## src/rtl/control_sequencer_pkg.sv

```systemverilog
// control_sequencer_pkg
//   Shared definitions for the hardwired control sequencer: opcodes, T-state
//   enum, register FunSel codes, ARF select/enable encodings, the control-word
//   struct and its NOP value, plus small field helpers.
package control_sequencer_pkg;

    localparam logic [3:0] OPC_NOP  = 4'h0;
    localparam logic [3:0] OPC_LDI  = 4'h1;
    localparam logic [3:0] OPC_ADD  = 4'h2;
    localparam logic [3:0] OPC_SUB  = 4'h3;
    localparam logic [3:0] OPC_LD   = 4'h4;
    localparam logic [3:0] OPC_ST   = 4'h5;
    localparam logic [3:0] OPC_BEQ  = 4'h6;
    localparam logic [3:0] OPC_BRA  = 4'h7;

    typedef enum logic [2:0] {
        T0 = 3'd0,
        T1 = 3'd1,
        T2 = 3'd2,
        T3 = 3'd3,
        T4 = 3'd4
    } tstate_t;

    // Register FunSel codes (RF, ARF, IR)
    localparam logic [1:0] FS_DEC   = 2'b00;
    localparam logic [1:0] FS_INC   = 2'b01;
    localparam logic [1:0] FS_LOAD  = 2'b10;
    localparam logic [1:0] FS_CLEAR = 2'b11;

    // ARF output selects
    localparam logic [1:0] ARF_SEL_PC = 2'b00;
    localparam logic [1:0] ARF_SEL_AR = 2'b01;
    localparam logic [1:0] ARF_SEL_SP = 2'b10;

    // ARF register enables
    localparam logic [3:0] ARF_EN_PC = 4'b0100;
    localparam logic [3:0] ARF_EN_AR = 4'b0010;
    localparam logic [3:0] ARF_EN_SP = 4'b0001;

    // Datapath mux sources
    localparam logic [1:0] MUXA_ALU = 2'b00;
    localparam logic [1:0] MUXA_IMM = 2'b01;
    localparam logic [1:0] MUXA_MEM = 2'b10;
    localparam logic [1:0] MUXB_IMM = 2'b01;

    // ALU functions
    localparam logic [3:0] ALU_PASSA = 4'b0000;
    localparam logic [3:0] ALU_ADD   = 4'b0100;
    localparam logic [3:0] ALU_SUB   = 4'b0110;

    typedef struct packed {
        logic [2:0] rf_o1sel;
        logic [2:0] rf_o2sel;
        logic [1:0] rf_funsel;
        logic [3:0] rf_rsel;
        logic [3:0] rf_tsel;
        logic [3:0] alu_funsel;
        logic [1:0] arf_outasel;
        logic [1:0] arf_outbsel;
        logic [1:0] arf_funsel;
        logic [3:0] arf_rsel;
        logic       ir_lh;
        logic       ir_enable;
        logic [1:0] ir_funsel;
        logic       mem_wr;
        logic       mem_cs;
        logic [1:0] muxasel;
        logic [1:0] muxbsel;
        logic       muxcsel;
    } ctrl_word_t;

    // Idle word: nothing enabled, memory deselected (CS is active-low)
    localparam ctrl_word_t NOP_WORD = '{
        rf_o1sel:    3'b000,
        rf_o2sel:    3'b000,
        rf_funsel:   2'b00,
        rf_rsel:     4'b0000,
        rf_tsel:     4'b0000,
        alu_funsel:  4'b0000,
        arf_outasel: 2'b00,
        arf_outbsel: 2'b00,
        arf_funsel:  2'b00,
        arf_rsel:    4'b0000,
        ir_lh:       1'b0,
        ir_enable:   1'b0,
        ir_funsel:   2'b00,
        mem_wr:      1'b0,
        mem_cs:      1'b1,
        muxasel:     2'b00,
        muxbsel:     2'b00,
        muxcsel:     1'b0
    };

    // General register r (0..3 = R1..R4) as an RF enable: R1 is bit 3
    function automatic logic [3:0] rf_onehot(input logic [1:0] r);
        return 4'b1000 >> r;
    endfunction

    // General register r as an RF output select: 100..111 = R1..R4
    function automatic logic [2:0] rf_osel(input logic [1:0] r);
        return {1'b1, r};
    endfunction

endpackage

```

## src/rtl/control_sequencer_decode.sv

```systemverilog
// cs_decode
//   Combinational control-word decoder: maps (T-state, latched opcode and
//   register fields, Z flag) to the full datapath control word.
//   Ports:
//     tstate      current T-state
//     idle        force the NOP word (halted or waiting in T0)
//     opcode      latched opcode
//     rd/rs1/rs2  latched register fields
//     z           ALU zero flag, consulted only in T2 of BEQ
//     cw          control word
//     illegal     high during T2 of an undefined opcode
module cs_decode
    import control_sequencer_pkg::*;
#(
    parameter logic [3:0] HALT_OPC = 4'hF
) (
    input  tstate_t    tstate,
    input  logic       idle,
    input  logic [3:0] opcode,
    input  logic [1:0] rd,
    input  logic [1:0] rs1,
    input  logic [1:0] rs2,
    input  logic       z,
    output ctrl_word_t cw,
    output logic       illegal
);

    always_comb begin
        cw      = NOP_WORD;
        illegal = 1'b0;
        if (!idle) begin
            case (tstate)
                T0, T1: begin
                    // Fetch one instruction byte from memory[PC], then PC++
                    cw.arf_outbsel = ARF_SEL_PC;
                    cw.mem_cs      = 1'b0;
                    cw.mem_wr      = 1'b0;
                    cw.ir_enable   = 1'b1;
                    cw.ir_lh       = (tstate == T1);
                    cw.ir_funsel   = FS_LOAD;
                    cw.arf_rsel    = ARF_EN_PC;
                    cw.arf_funsel  = FS_INC;
                end
                T2: begin
                    if (opcode != HALT_OPC) begin
                        case (opcode)
                            OPC_NOP: ;
                            OPC_LDI: begin
                                cw.muxasel   = MUXA_IMM;
                                cw.rf_rsel   = rf_onehot(rd);
                                cw.rf_funsel = FS_LOAD;
                            end
                            OPC_ADD, OPC_SUB: begin
                                cw.rf_o1sel   = rf_osel(rs1);
                                cw.rf_o2sel   = rf_osel(rs2);
                                cw.alu_funsel = (opcode == OPC_ADD) ? ALU_ADD : ALU_SUB;
                                cw.muxasel    = MUXA_ALU;
                                cw.rf_rsel    = rf_onehot(rd);
                                cw.rf_funsel  = FS_LOAD;
                            end
                            OPC_LD, OPC_ST: begin
                                cw.muxbsel    = MUXB_IMM;
                                cw.arf_rsel   = ARF_EN_AR;
                                cw.arf_funsel = FS_LOAD;
                            end
                            OPC_BEQ: begin
                                if (z) begin
                                    cw.muxbsel    = MUXB_IMM;
                                    cw.arf_rsel   = ARF_EN_PC;
                                    cw.arf_funsel = FS_LOAD;
                                end
                            end
                            OPC_BRA: begin
                                cw.muxbsel    = MUXB_IMM;
                                cw.arf_rsel   = ARF_EN_PC;
                                cw.arf_funsel = FS_LOAD;
                            end
                            default: illegal = 1'b1;
                        endcase
                    end
                end
                T3: begin
                    case (opcode)
                        OPC_LD: begin
                            cw.arf_outbsel = ARF_SEL_AR;
                            cw.mem_cs      = 1'b0;
                            cw.mem_wr      = 1'b0;
                            cw.muxasel     = MUXA_MEM;
                            cw.rf_rsel     = rf_onehot(rd);
                            cw.rf_funsel   = FS_LOAD;
                        end
                        OPC_ST: begin
                            cw.rf_o1sel    = rf_osel(rd);
                            cw.alu_funsel  = ALU_PASSA;
                            cw.arf_outbsel = ARF_SEL_AR;
                            cw.mem_cs      = 1'b0;
                            cw.mem_wr      = 1'b1;
                        end
                        default: ;
                    endcase
                end
                default: ;
            endcase
        end
    end

endmodule

```

## src/rtl/control_sequencer.sv

```systemverilog
// control_sequencer
//   Hardwired control unit for the ALU_System datapath. Fetches a 16-bit
//   instruction as two bytes (T0, T1), latches its fields at the end of T1,
//   and sequences execute states T2..T3 before returning to T0.
//   Ports:
//     Clock, Reset (sync, active-low)
//     IROut       IR contents: [15:12] opcode, [11:10] Rd, [9:8] Rs1,
//                 [7:6] Rs2, [7:0] imm/addr
//     ALUOutFlag  {Z,C,N,O}
//     Step        single-step request (only with CTRL_STEP_EN)
//     RF_*/ALU_*/ARF_*/IR_*/Mem_*/Mux* datapath control word
//     TState      current T-state, Halted, Illegal (T2 pulse)
//   Configuration: define CTRL_STEP_EN to add the Step port; the sequencer then
//   idles in T0 with the NOP word until Step is sampled high.
module control_sequencer
    import control_sequencer_pkg::*;
#(
    parameter logic [3:0] HALT_OPC = 4'hF
) (
    input  logic        Clock,
    input  logic        Reset,
    input  logic [15:0] IROut,
    input  logic [3:0]  ALUOutFlag,
`ifdef CTRL_STEP_EN
    input  logic        Step,
`endif
    output logic [2:0]  RF_O1Sel,
    output logic [2:0]  RF_O2Sel,
    output logic [1:0]  RF_FunSel,
    output logic [3:0]  RF_RSel,
    output logic [3:0]  RF_TSel,
    output logic [3:0]  ALU_FunSel,
    output logic [1:0]  ARF_OutASel,
    output logic [1:0]  ARF_OutBSel,
    output logic [1:0]  ARF_FunSel,
    output logic [3:0]  ARF_RSel,
    output logic        IR_LH,
    output logic        IR_Enable,
    output logic [1:0]  IR_Funsel,
    output logic        Mem_WR,
    output logic        Mem_CS,
    output logic [1:0]  MuxASel,
    output logic [1:0]  MuxBSel,
    output logic        MuxCSel,
    output logic [2:0]  TState,
    output logic        Halted,
    output logic        Illegal
);

    tstate_t    tstate;
    logic       halted;
    logic       fetch_en;   // T0 actually fetches; clear = idle in T0 with NOP word
    logic [3:0] op_q;
    logic [1:0] rd_q;
    logic [1:0] rs1_q;
    logic [1:0] rs2_q;
    logic       run_req;
    logic       idle;
    ctrl_word_t cw;
    logic       unused_inputs;

`ifdef CTRL_STEP_EN
    assign run_req = Step;
`else
    assign run_req = 1'b1;
`endif

    // The low immediate bits and C/N/O are datapath-only
    assign unused_inputs = ^{IROut[5:0], ALUOutFlag[2:0]};

    // After reset and between stepped instructions the sequencer sits in T0
    // with fetch_en clear, which keeps the NOP word on the outputs for one
    // (or more) cycles before the real T0 fetch.
    always_ff @(posedge Clock) begin
        if (!Reset) begin
            tstate   <= T0;
            halted   <= 1'b0;
            fetch_en <= 1'b0;
            op_q     <= OPC_NOP;
            rd_q     <= '0;
            rs1_q    <= '0;
            rs2_q    <= '0;
        end else if (!halted) begin
            case (tstate)
                T0: begin
                    if (fetch_en) tstate   <= T1;
                    else          fetch_en <= run_req;
                end
                T1: begin
                    tstate <= T2;
                    op_q   <= IROut[15:12];
                    rd_q   <= IROut[11:10];
                    rs1_q  <= IROut[9:8];
                    rs2_q  <= IROut[7:6];
                end
                T2: begin
                    if (op_q == HALT_OPC) begin
                        tstate   <= T0;
                        halted   <= 1'b1;
                        fetch_en <= 1'b0;
                    end else if (op_q == OPC_LD || op_q == OPC_ST) begin
                        tstate <= T3;
                    end else begin
                        tstate   <= T0;
                        fetch_en <= run_req;
                    end
                end
                default: begin
                    tstate   <= T0;
                    fetch_en <= run_req;
                end
            endcase
        end
    end

    assign idle = halted || (tstate == T0 && !fetch_en);

    cs_decode #(.HALT_OPC(HALT_OPC)) u_decode (
        .tstate  (tstate),
        .idle    (idle),
        .opcode  (op_q),
        .rd      (rd_q),
        .rs1     (rs1_q),
        .rs2     (rs2_q),
        .z       (ALUOutFlag[3]),
        .cw      (cw),
        .illegal (Illegal)
    );

    assign RF_O1Sel    = cw.rf_o1sel;
    assign RF_O2Sel    = cw.rf_o2sel;
    assign RF_FunSel   = cw.rf_funsel;
    assign RF_RSel     = cw.rf_rsel;
    assign RF_TSel     = cw.rf_tsel;
    assign ALU_FunSel  = cw.alu_funsel;
    assign ARF_OutASel = cw.arf_outasel;
    assign ARF_OutBSel = cw.arf_outbsel;
    assign ARF_FunSel  = cw.arf_funsel;
    assign ARF_RSel    = cw.arf_rsel;
    assign IR_LH       = cw.ir_lh;
    assign IR_Enable   = cw.ir_enable;
    assign IR_Funsel   = cw.ir_funsel;
    assign Mem_WR      = cw.mem_wr;
    assign Mem_CS      = cw.mem_cs;
    assign MuxASel     = cw.muxasel;
    assign MuxBSel     = cw.muxbsel;
    assign MuxCSel     = cw.muxcsel;
    assign TState      = tstate;
    assign Halted      = halted;

endmodule

```

## config.mk

```make
export PLATFORM = ihp-sg13g2
export DESIGN_NAME = control_sequencer
export DESIGN_NICKNAME = d
export VERILOG_FILES = /design/src/rtl/control_sequencer_pkg.sv /design/src/rtl/control_sequencer_decode.sv /design/src/rtl/control_sequencer.sv
export SDC_FILE = /design/constraint.sdc
export NUM_CORES = 1
export LEC_CHECK = 0
export BUFFER_PORTS_ARGS = -buffer_cell sg13g2_buf_2
export CORE_MARGIN = 20
export CORE_UTILIZATION = 46
export DETAILED_ROUTE_END_ITERATION = 6
export MAX_ROUTING_LAYER = Metal4
export PLACE_DENSITY = 0.78
export REMOVE_ABC_BUFFERS = 1
export SYNTH_ARGS = -nofsm -noshare
export SYNTH_HDL_FRONTEND = slang
export SYNTH_SLANG_ARGS = --single-unit
```

## constraint.sdc

```tcl
create_clock -name Clock -period 1.2 [get_ports Clock]
set_clock_uncertainty 0.15 [all_clocks]
set_input_delay 0.12 -clock Clock [delete_from_list [all_inputs] [get_ports Clock]]
set_output_delay 0.12 -clock Clock [all_outputs]
set_load 0.05 [all_outputs]
```

After elaboration in Yosys (flattened, before gate mapping). Cells that the tools add are included.

Flip-flop bits (word level): 15. Input bits: 22. Output and inout port bits: 46. Word-level logic and storage cells: 84.

Eq/ne operators: 14. Shift operators: 1. Multiplexer cells: 45. Bitwise logic cells: 2. Reduce and logical (&&, ||, !) cells: 15.

Operators with widths (count): $mux W6 (5); $mux W12 (2); $mux W4 (6); $pmux W6 S2 (2); $mux W18 (1); $pmux W6 S3 (1); $eq A4 B3 Y1 const B (4); $pmux W2 S2 (4); $mux W1 (12); $mux W2 (6); $mux W3 (3); $pmux W3 S3 (1); $eq A4 B2 Y1 const B (2); $reduce_or A8 Y1 (1); $eq A3 B2 Y1 const B (2); $pmux W3 S2 (1); $reduce_or A2 Y1 (3); $reduce_or A3 Y1 (2); $eq A4 B1 Y1 const B (1); $eq A4 B4 Y1 const B (1); $logic_not A4 Y1 (1); $ne A4 B4 Y1 const B (1); $reduce_and A2 Y1 (2); $shr A4 B2 Y4 const A (1); other kinds (10) (12).

Longest topological paths before layout. Gate-level depths: netlist (run 1).

Depth after elaboration: 6. Depth in mapped cells: 6. Gate-level depth less buffers: 3.

Cells and area by module. A second synthesis (run 1) with hierarchy kept.

Cell total of the unflattened synthesis: 134. Area total of the unflattened synthesis: 1819.8 um^2.

By module, submodules not included: control_sequencer (times used 1, cells each 66, area each 1235.6 um^2); cs_decode (times used 1, cells each 68, area each 584.2 um^2).

Worst setup path before layout (run 1). Ideal clock, no wire load.

Kind: register to output. Start: register tstate[0], in the netlist TState[0]. End: output port RF_O1Sel[2]. Arrival time: 1.662 ns. Data required time: 0.930 ns. Path slack: -0.732 ns. Stages on the path, launching flop included: 6. Cells stage by stage: dfrbpq_1 > buf_8 > nand2b_2 > buf_4 > nor4_1 > or2_1.

Word-level cells in the longest chain between the ends: 4.

Ends and longest elaborated chain: start, declared (line control_sequencer.sv:50) `tstate_t tstate;`; start signal, assigned (line control_sequencer.sv:76) `tstate <= T0;`; start signal, assigned (line control_sequencer.sv:86) `if (fetch_en) tstate <= T1;`; start signal, assigned (line control_sequencer.sv:90) `tstate <= T2;`; branches (longest 3 deep; another with $eq A3 B2 Y1); $mux W12 (*) (line control_sequencer_decode.sv:31) `if (!idle) begin`; end, declared (line control_sequencer.sv:27) `output logic [2:0] RF_O1Sel,`.

Every way passes the cells marked *.

Worst setup path after layout (run 1).
Start: register op_q[1]. End: output port MuxBSel[0].

Word-level cells in the longest chain between the ends: 6.

Ends and longest elaborated chain: start, declared (line control_sequencer.sv:53) `logic [3:0] op_q;`; start signal, assigned (line control_sequencer.sv:91) `op_q <= IROut[15:12];`; $eq A4 B3 Y1 (line control_sequencer_decode.sv:46) `case (opcode)`; $reduce_or A3 Y1 (no source line); $pmux W2 S2 (line control_sequencer_decode.sv:46); $mux W4 (*) (line control_sequencer_decode.sv:45) `if (opcode != HALT_OPC) begin`; $mux W2 (*) (line control_sequencer_decode.sv:32) `case (tstate)`; $mux W18 (*) (line control_sequencer_decode.sv:31); end, declared (line control_sequencer.sv:43) `output logic [1:0] MuxBSel,`.

Every way passes the cells marked *; elsewhere a longest branch is shown, timed or not.

==> results by group, run 1 <==
Status
  • Status: finished, violations left
  • Violated checks: negative setup slack

Floorplanning
  • Starting Density: 0.494
  • Die Area: 10900 µm²
  • # IOs: 68
  • DIE HEIGHT: between 100 and 150 µm
  • Tapcells: 0
  • Die width: 105 µm
  • Core region area: 3890 µm²
  • Core Rows: 16

STA
  • Pins Over Slew Limit: 0
  • Max-fanout violation count: 0
  • Post-route clock period utilization: 1.19
  • Fmax achieved: about 700 MHz
  • Slew margin rel.: 0.929
  • Final worst slack: -0.224 ns
  • Final hold viol count: 0
  • Measured slew at the worst slew-check pin: between 0.15 and 0.2 ns
  • Crit path time final: roughly 1.4 ns
  • RSZ-0062 raised after global routing: yes
  • Final Setup Violations: 27
  • Min Hold Slack: 0.184 ns

Drt
  • Final WL: 7.49 mm
  • TritonRoute pass-1 iters: 4
  • Drt wl/cell: 30.5 µm
  • Routed vias/inst: 6.13
  • DR vias: 1508
  • DR iter-0 viols: 121
  • # DRC: 0
  • Final ANT Viol Nets: 0

Finish
  • Area grow syn2layout: 76.0%
  • Most common cell after layout, fill and taps aside: buf_8
  • Share of cells above drive strength 1: 0.366
  • Final net count: 270
  • Design area: 3380 µm²
  • Most frequent cells in the layout: buf_8 (31), buf_1 (30), buf_2 (22)
  • Diode count: 0

Placed design
  • Number of port buffers: 42
  • DP HPWL: approximately 4 mm
  • RD Place Congestion: around 0.70
  • Placed inst area: 2360 µm²

Logic synthesis
  • Avg Inst Size Synth: around 13 µm²
  • Synth top area cells: dfrbpq_1 (36%), buf_1 (8.7%), a21oi_1 (8.0%)
  • Post-synth top area cell: dfrbpq_1
  • #FFs+latches synth: 14
  • Post-synth top area share: 0.357
  • Yosys cell types: 30
  • Post-Syn Area: between 1500 and 2000 µm²
  • Seq/Total Area, Yosys: 0.357
  • Syn Inst Count: 149
  • Syn. warnings: 1

Critical path
  • CP Class: flip-flop to primary output
  • Reg-to-Reg Start: op_q[1]$_SDFFE_PN0P_
  • Critical-path cell list: buf_1 -> buf_8 -> nand4_1 -> buf_1 -> a21oi_2 -> buf_8
  • Worst EP arrival: 1.15 ns
  • WP data required: 0.93 ns
  • Top delay family on crit path: buffers and inverters
  • Origin of the worst setup path: op_q[1]$_SDFFE_PN0P_
  • Buffer and inverter count on the worst path: 4
  • Slowest CP cell: dfrbpq_2
  • Worst setup SP type: flip-flop
  • Crit-path max cell delay: 0.23 ns
  • Nature of the critical path endpoint: primary output
  • Max Fanout on Critical Path: 4

Clocking
  • Worst skew pair latency: 0.18 ns
  • Num CTS Buffers: 3
  • Clk buf depth: 2
  • Clk sinks: 14
  • CTS root buf: buf_2
  • CTS tree: done
  • Htree depth: 1
  • Reg clk slew, reported paths: 0.09 ns

GRT
  • GRT Total Usage: 0.108
  • Antenna violations before repair: 0
  • First-pass GRT wire length: about 9.3 mm
  • Grt ovf: 0
  • Largest net degree at the start of global routing: 9
  • Number of global-route vias before repair: 1345

Power and ir drop
  • Clk pwr share: 0.121
  • Power per cell area: 372 nW/µm²
  • Switching Share: 0.299
  • Psw: 377 µW
  • Combinational power share: 0.339
  • Maximum vdd drop: about 0.0092 V
  • Flop pwr share: 0.539
  • Static Leak: between 0.07 and 0.08 µW
  • Cell-internal power: 881 µW

Hold path
  • Tightest Hold Check Type: flip-flop to flip-flop
  • Hold Crit Start: rs1_q[1]$_SDFFE_PN0P_

Job
  • Max-cap violations: 0
-- final timing paths --
| kind | end | slack, ns | cells after the start |
|---|---|---|---|
| min | rs1_q[1]$_SDFFE_PN0P_ | 0.18 | 2 |
| max | MuxBSel[0] | -0.22 | 6 |
| max reg2reg | TState[1]$_SDFFE_PN0P_ | -0.01 | 7 |
| min reg2reg | rs1_q[1]$_SDFFE_PN0P_ | 0.18 | 2 |
-- layer usage --
layer	GRT usage	wire, µm	vias to the layer above
Metal1	-	-	665
Metal2	0.223	3670	709
Metal3	0.101	2750	134
Metal4	0.00227	1070	0
Metal5	-	0	-
-- worst register-to-register path: stages, from the launching register on --
cell and delay [ns]:
dfrbpq_2 0.22, buf_1 0.09, buf_8 0.09, nor2_2 0.09, buf_1 0.09, buf_1 0.09
nand3b_1 0.10, a221oi_1 0.15
-- cell families after synthesis --
group                  share of synthesized area
XOR/XNOR                                 0.00755
AND/OR/NAND/NOR                            0.289
other                                    0.00755
AO/OA/AOI/OAI                              0.170
buffers and inverters                      0.169
flip-flops                                 0.357
-- area by class of cell --
type	count	area, µm²
tie	30	218
clock buffer	3	27.2
multi-input combinational	94	992
inverter	8	58.1
sequential	14	699
fill	107	508
timing repair buffer	97	1390
-- synthesized netlist by cell type (all sizes together) --
master and n:
xnor2 1, tiehi 1, nor2b 3, nand2 9, a21oi 17, dfrbpq 14
or4 1, nand4 4, and4 2, a221oi 1, inv 8, and3 1
nor2 6, nand3b 1, tielo 1, or2 7, nor4 4, nand3 13
buf 31, a21o 3, o21ai 12, nand2b 4, and2 3, nor3 1
a22oi 1
-- what timing repair did --
action / in CTS / in global routing
gates resized for setup: 81 / 24
hold buffers: 11 / 0
setup endpoints to repair: 27 / 30
pin swaps: 14 / 15
setup buffers: 16 / 14
endpoints found under the hold margin: 12 / 0
-- through the flow --
step / TNS (ns) / utilization / setup slack [ns] / total power (µW) / instances
floorplan: -10.88 / - / -0.863 / 877 / 146
global placement: 0 / 0.608 / 0.0502 / 956 / 207
detailed placement: 0 / 0.608 / 0.0173 / 964 / 207
CTS: -1.04 / 0.816 / -0.0845 / 1200 / 237
global route: -4.80 / 0.869 / -0.301 / 1300 / 246
finish: -3.15 / 0.869 / -0.224 / 1260 / 246
-- power groups by stage --
stage	logic [µW]	registers (µW)	clock network, µW
floorplan	178	699	0
global placement	273	683	0
detailed placement	279	684	0
CTS	375	674	148
global route	451	678	167
finish	427	679	153
-- registers in the layout, indices dropped and copies added, names as in the netlist --
register	count
rd_q	2
rs2_q	2
op_q	4
TState	2
fetch_en	1
rs1_q	2
Halted	1
Note: power is estimated with default switching activity, not from simulation.
==> inputs of run 2 (changes only) <==
CORE_UTILIZATION = 45   (was 46)
SYNTH_HIERARCHICAL = 1   (was not set)
==> run 2 against run 1 <==
Against the previous run: the run still ends with negative setup slack unresolved; register-to-register slack worse by 0.10 ns; core utilization up 2.7 points; power fell by 7.4%; sequential cell count is the same; cell count decreased by 5.3%; worst setup slack worse by 0.26 ns; cell area grew 1.6%; sequential share of layout area shrank 0.53 points; synthesized cell count is 10% lower; critical endpoint is now RF_O1Sel[0]; largest power group unchanged.
==> results by group, run 2 <==
Hold path
  • Hold Crit Start: IROut[6]
  • Worst Hold Path Cells: 3
  • Worst Hold Endpoint: rs2_q[0]$_SDFFE_PN0P_
  • Tightest Hold Check Type: input pin to flip-flop

STA
  • Final worst slack: -0.481 ns
  • Post-route clock period utilization: 1.40
  • Max-fanout violation count: 0
  • Crit path time final: 1.68 ns
  • Min Hold Slack: 0.0482 ns
  • RSZ-0062 raised after global routing: yes
  • Final hold viol count: 0
  • Measured slew at the worst slew-check pin: 0.195 ns
  • Fin Setup TNS: -11.04 ns
  • Final Setup Violations: 40
  • Fmax achieved: 595 MHz
  • Pins Over Slew Limit: 0
  • Slew margin rel.: 0.922

Critical path
  • CP Class: flip-flop to primary output
  • Worst EP arrival: 1.41 ns
  • Max Fanout on Critical Path: 4
  • Buffer and inverter count on the worst path: 3
  • Crit-path max cell delay: 0.22 ns
  • Reg-to-Reg Start: TState[1]$_SDFFE_PN0P_
  • Top delay family on crit path: simple AND/OR/NAND/NOR gates
  • Crit Reg-Reg Endpoint: op_q[3]$_SDFFE_PN0P_
  • Nature of the critical path endpoint: primary output
  • R2R Setup Slk: -0.11 ns
  • Critical-path cell list: nor3_2 -> nor2_2 -> inv_1 -> or2_2 -> buf_1 -> nor4_2 -> nand2_2 -> o21ai_1 -> buf_4
  • WP data required: 0.93 ns
  • Worst reg2reg path depth: 8
  • Worst setup SP type: flip-flop
  • Slowest CP cell: dfrbpq_2

Drt
  • Final WL: 7.39 mm
  • Final ANT Viol Nets: 0
  • DR vias: roughly 1400
  • Routed Metal3 length: between 2 and 3 mm
  • DR iter-0 viols: 245
  • Routed vias/inst: 5.95
  • Drt wl/cell: 31.7 µm
  • Length of routed Metal4 wiring: 1.12 mm
  • # DRC: 0
  • TritonRoute pass-1 iters: 4
  • DRT Metal2 WL: 3.65 mm

Logic synthesis
  • Seq/Total Area, Yosys: 0.377
  • Yosys cell types: 28
  • Synth top area cells: dfrbpq_1 (38%), buf_1 (8.4%), mux2_1 (8.0%)
  • Post-Syn Area: around 1800 µm²
  • Post-synth top area share: 0.377
  • Post-synth top area cell: dfrbpq_1
  • Syn. warnings: 4
  • Syn Inst Count: 134
  • Most common cell in the synthesized netlist: buf_1
  • Synth top cells by count: buf_1 (21), dfrbpq_1 (14), and2_1 (12)
  • Ys flop type: dfrbpq_1
  • #FFs+latches synth: 14
  • Avg Inst Size Synth: 13.6 µm²

Finish
  • Register with the most flip-flops: op_q
  • Most frequent cells in the layout: buf_8 (33), buf_1 (27), buf_2 (23)
  • Design area: 3430 µm²
  • Area grow syn2layout: 88.7%
  • Most common cell after layout, fill and taps aside: buf_8
  • Max FFs per register: 4
  • Share of cells above drive strength 1: 0.421
  • Final net count: 257
  • Diode count: 0

Status
  • Status: finished, violations left
  • Violated checks: negative setup slack

Floorplanning
  • DIE HEIGHT: 104 µm
  • Core region area: 3830 µm²
  • Die Area: approximately 11000 µm²
  • Die width: slightly above 100 µm
  • Tapcells: 0
  • Core Rows: 16
  • Starting Density: 0.475
  • # IOs: 68

Power and ir drop
  • Power per cell area: 339 nW/µm²
  • Static Leak: 0.0734 µW
  • Maximum vdd drop: approximately 0.0040 V
  • Design Power: between 1000 and 1500 µW

Clocking
  • Htree depth: 1
  • Clk buf depth: 2
  • Reg clk slew, reported paths: around 0.080 ns
  • CTS root buf: buf_2
  • CTS tree: done
  • Clk sinks: 14
  • Num CTS Buffers: 3
  • Worst skew pair latency: 0.18 ns

Placed design
  • RD Place Congestion: 0.704
  • Number of port buffers: 42
  • Placed inst area: 2450 µm²
  • DP HPWL: 3.92 mm

GRT
  • Antenna violations before repair: 0
  • Largest net degree at the start of global routing: 9
  • GRT Total Usage: 0.101
  • First-pass GRT wire length: around 8.4 mm
  • Number of global-route vias before repair: 1159
  • Grt ovf: 0

Job
  • Max-cap violations: 0
-- run 2: how the worst max path moves through the flow --
| stage | start | endpoint | slack [ns] | depth (start not counted) |
|---|---|---|---|---|
| floorplan | TState[1]$_SDFFE_PN0P_ | Mem_CS | -1.36 | 6 |
| global placement | TState[1]$_SDFFE_PN0P_ | RF_O1Sel[1] | -0.09 | 9 |
| detailed placement | TState[0]$_SDFFE_PN0P_ | RF_RSel[0] | -0.15 | 6 |
| CTS | TState[1]$_SDFFE_PN0P_ | RF_O1Sel[0] | -0.29 | 8 |
| global route | TState[1]$_SDFFE_PN0P_ | RF_O1Sel[0] | -0.55 | 9 |
| finish | fetch_en$_SDFFE_PN0P_ | RF_O1Sel[0] | -0.48 | 9 |
-- run 2: per-layer routing --
metal / track usage / up-vias / part of all wire
Metal1: - / 599 / -
Metal2: 0.213 / 653 / 0.49
Metal3: 0.0855 / 135 / 0.35
Metal4: 0.0101 / 0 / 0.15
Metal5: - / - / 0
-- run 2: report_power, final --
group / total, µW / switching [µW] / internal [µW]
combinational: 351 / 197 / 154
clock: 146 / 95.8 / 50.6
sequential: 667 / 13.6 / 654
total: 1170 / 306 / 859
-- run 2: timing repair --
item	4_1_cts	5_1_grt
setup buffers	7	10
endpoints found under the hold margin	5	0
resized for setup	75	39
pin swaps	14	13
setup endpoints to repair	39	40
hold buffers	3	0
-- run 2: final cells by class --
cell class,instances,area [µm²]
Clock buffer,3,27.2
Fill cell,102,397
Inverter,10,61.7
Multi-Input combinational cell,83,971
Sequential cell,14,691
Tie cell,31,225
Timing Repair Buffer,92,1460
-- run 2: cells by family (layout without fill, tap and decap cells) --
family	count (synthesis)	count (layout)	share of synthesized area
and+or+nand+nor	58	58	0.301
buffers and inverters	34	105	0.143
AOI/OAI and AO/OA	17	17	0.0877
DFF	14	14	0.377
muxes	8	8	0.0798
other	3	31	0.0120
-- run 2: worst min-delay path, cell delays in order --
cell and delay, ns:
buf_2 0.06, mux2_1 0.11, and2_1 0.07
-- run 2: metrics by stage --
step	utilization	std cells	setup slack [ns]
floorplan	-	138	-1.36
global placement	0.638	211	-0.0934
detailed placement	0.638	211	-0.151
CTS	0.815	224	-0.285
global route	0.896	233	-0.549
finish	0.896	233	-0.481
==> inputs of run 3 (changes only) <==
clock period = 1.6 ns   (was 1.2 ns; I/O delays follow)
==> run 3 against run 2 <==
Against the previous run: largest power group unchanged; sequential cell count is the same; critical path depth grew 8; via count shrank 18%; register-to-register slack gained 0.06 ns; sequential share of layout area grew 5.3 points; the flow still finishes with violations (negative setup slack).
==> results by group, run 3 (synthesis results as in run 2) <==
STA
  • Measured slew at the worst slew-check pin: 0.213 ns
  • Final hold viol count: 0
  • Final Setup Violations: 1
  • Fin Setup TNS: -0.0517 ns
  • Post-route clock period utilization: 1.03
  • Pins Over Slew Limit: 0
  • Slew margin rel.: 0.915
  • Fmax achieved: slightly above 600 MHz
  • Crit path time final: 1.65 ns
  • Max-fanout violation count: 0
  • RSZ-0062 raised after global routing: yes
  • Final worst slack: -0.0517 ns

Finish
  • Most common cell after layout, fill and taps aside: buf_2
  • Area grow syn2layout: 49.4%
  • Util after Layout: 0.709
  • Share of cells above drive strength 1: 0.313
  • Max FFs per register: 4
  • Most frequent cells in the layout: buf_2 (32), buf_1 (26), tielo (17)
  • Final net count: between 200 and 250
  • Design area: between 2000 and 3000 µm²
  • Diode count: 0
  • Register with the most flip-flops: op_q

Critical path
  • Worst EP arrival: 1.56 ns
  • Top delay family on crit path: buffers and inverters
  • Max Fanout on Critical Path: 5
  • Buffer and inverter count on the worst path: 13
  • Slowest CP cell: dfrbpq_2
  • WP data required: about 1.5 ns
  • Worst setup SP type: flip-flop
  • CP Class: flip-flop to flip-flop
  • Most used cell, CP: buf_1
  • Crit-path max cell delay: about 0.23 ns
  • Nature of the critical path endpoint: flip-flop
  • Critical-path cell list: nor3_2 -> nor2_2 -> buf_1 -> buf_1 -> buf_1 -> buf_1 -> buf_1 -> buf_1 -> buf_1 -> buf_1 -> buf_1 -> buf_1 -> buf_1 -> buf_1 -> buf_1 -> a22oi_1 -> nor2b_1

Clocking
  • CTS root buf: buf_2
  • Reg clk slew, reported paths: roughly 0.080 ns
  • Worst skew pair latency: 0.18 ns
  • Num CTS Buffers: 3
  • Htree depth: 1
  • Clk buf depth: 2
  • CTS tree: done
  • Clk sinks: 14

Drt
  • DRT Metal2 WL: 2.84 mm
  • # DRC: 0
  • Final WL: 5.25 mm
  • Length of routed Metal4 wiring: 446 µm
  • Routed vias/inst: between 5 and 6
  • Drt wl/cell: 24.5 µm
  • Routed Metal3 length: about 2 mm
  • Final ANT Viol Nets: 0
  • DR iter-0 viols: 90
  • TritonRoute pass-1 iters: 4
  • DR vias: approximately 1100

Status
  • Violated checks: negative setup slack
  • Status: finished, violations left

Floorplanning
  • Starting Density: 0.475
  • Die width: around 100 µm
  • Tapcells: 0
  • Core region area: 3830 µm²
  • # IOs: between 60 and 70
  • Core Rows: 16
  • DIE HEIGHT: around 100 µm
  • Die Area: around 11000 µm²

GRT
  • First-pass GRT wire length: 6.82 mm
  • Antenna violations before repair: 0
  • Grt ovf: 0
  • GRT Total Usage: 0.0812
  • Number of global-route vias before repair: 1014
  • Largest net degree at the start of global routing: 9

Placed design
  • DP HPWL: 3.69 mm
  • Number of port buffers: 42
  • Pre-CTS setup slack: 0.0898 ns
  • Placed inst area: 2270 µm²
  • RD Place Congestion: about 0.70

Hold path
  • Tightest Hold Check Type: input pin to flip-flop

Job
  • Max-cap violations: 0

Power and ir drop
  • Maximum vdd drop: around 0.0031 V
  • Static Leak: slightly above 0.09 µW
  • Power per cell area: between 200 and 300 nW/µm²
## run 3: cell count changes in the layout (fill, tap and decap cells not counted), moves of 3 or more
cell and change:
nor3_1 +3, nor2_1 +5, buf_2 +9, nor3_2 -3, nand2_1 +4, nand2_2 -4, nor2_2 -5, buf_8 -23
buf_16 -4
## run 3: repair_timing
item	CTS	global route
hold buffers	2	0
setup buffers	1	19
endpoints found under the setup margin	18	25
pin swaps	2	7
resized for setup	13	28
hold endpoints to repair	2	0
## run 3: worst reg2reg max path: cells and delay by family (launching register included)
kind                   cells  stage delay [ns]
buffers and inverters     13             0.91
DFF                        1             0.23
and+or+nand+nor            3             0.18
AOI/OAI and AO/OA          1             0.06
## run 3: final cells by class
class	count	area, µm²
Multi-Input combinational cell	83	911
Timing Repair Buffer	73	807
Tie cell	31	225
Fill cell	176	1110
Clock buffer	3	27.2
Sequential cell	14	691
Inverter	10	56.2
## run 3: metrics by stage
step | hold WS, ns | total power, µW | cells
after detailed placement | 0.182 | 664 | 189
after CTS | 0.00886 | 773 | 195
after global routing | 0.00421 | 827 | 214
after global placement | 0.164 | 660 | 189
after floorplan | 0.0946 | 624 | 138
final | 0.0232 | 797 | 214
## run 3: per-layer routing
layer   part of all wire  GRT usage
Metal2              0.54      0.161
Metal3              0.37     0.0753
Metal4             0.085    0.00916
Metal5                 0          -
## run 3: worst paths after layout
path / end / cells past startpoint / slack, ns / startpoint
max: TState[1]$_SDFFE_PN0P_ / 17 / -0.05 / TState[0]$_SDFFE_PN0P_
min reg2reg: fetch_en$_SDFFE_PN0P_ / 2 / 0.20 / fetch_en$_SDFFE_PN0P_
max reg2reg: TState[1]$_SDFFE_PN0P_ / 17 / -0.05 / TState[0]$_SDFFE_PN0P_
min: TState[1]$_SDFFE_PN0P_ / 2 / 0.02 / Reset
## run 3: report_power, final
group          switching [µW]  internal, µW  total, µW
Combinational             119          64.1        184
Clock                    71.5          37.9        109
Sequential               14.0           490        504
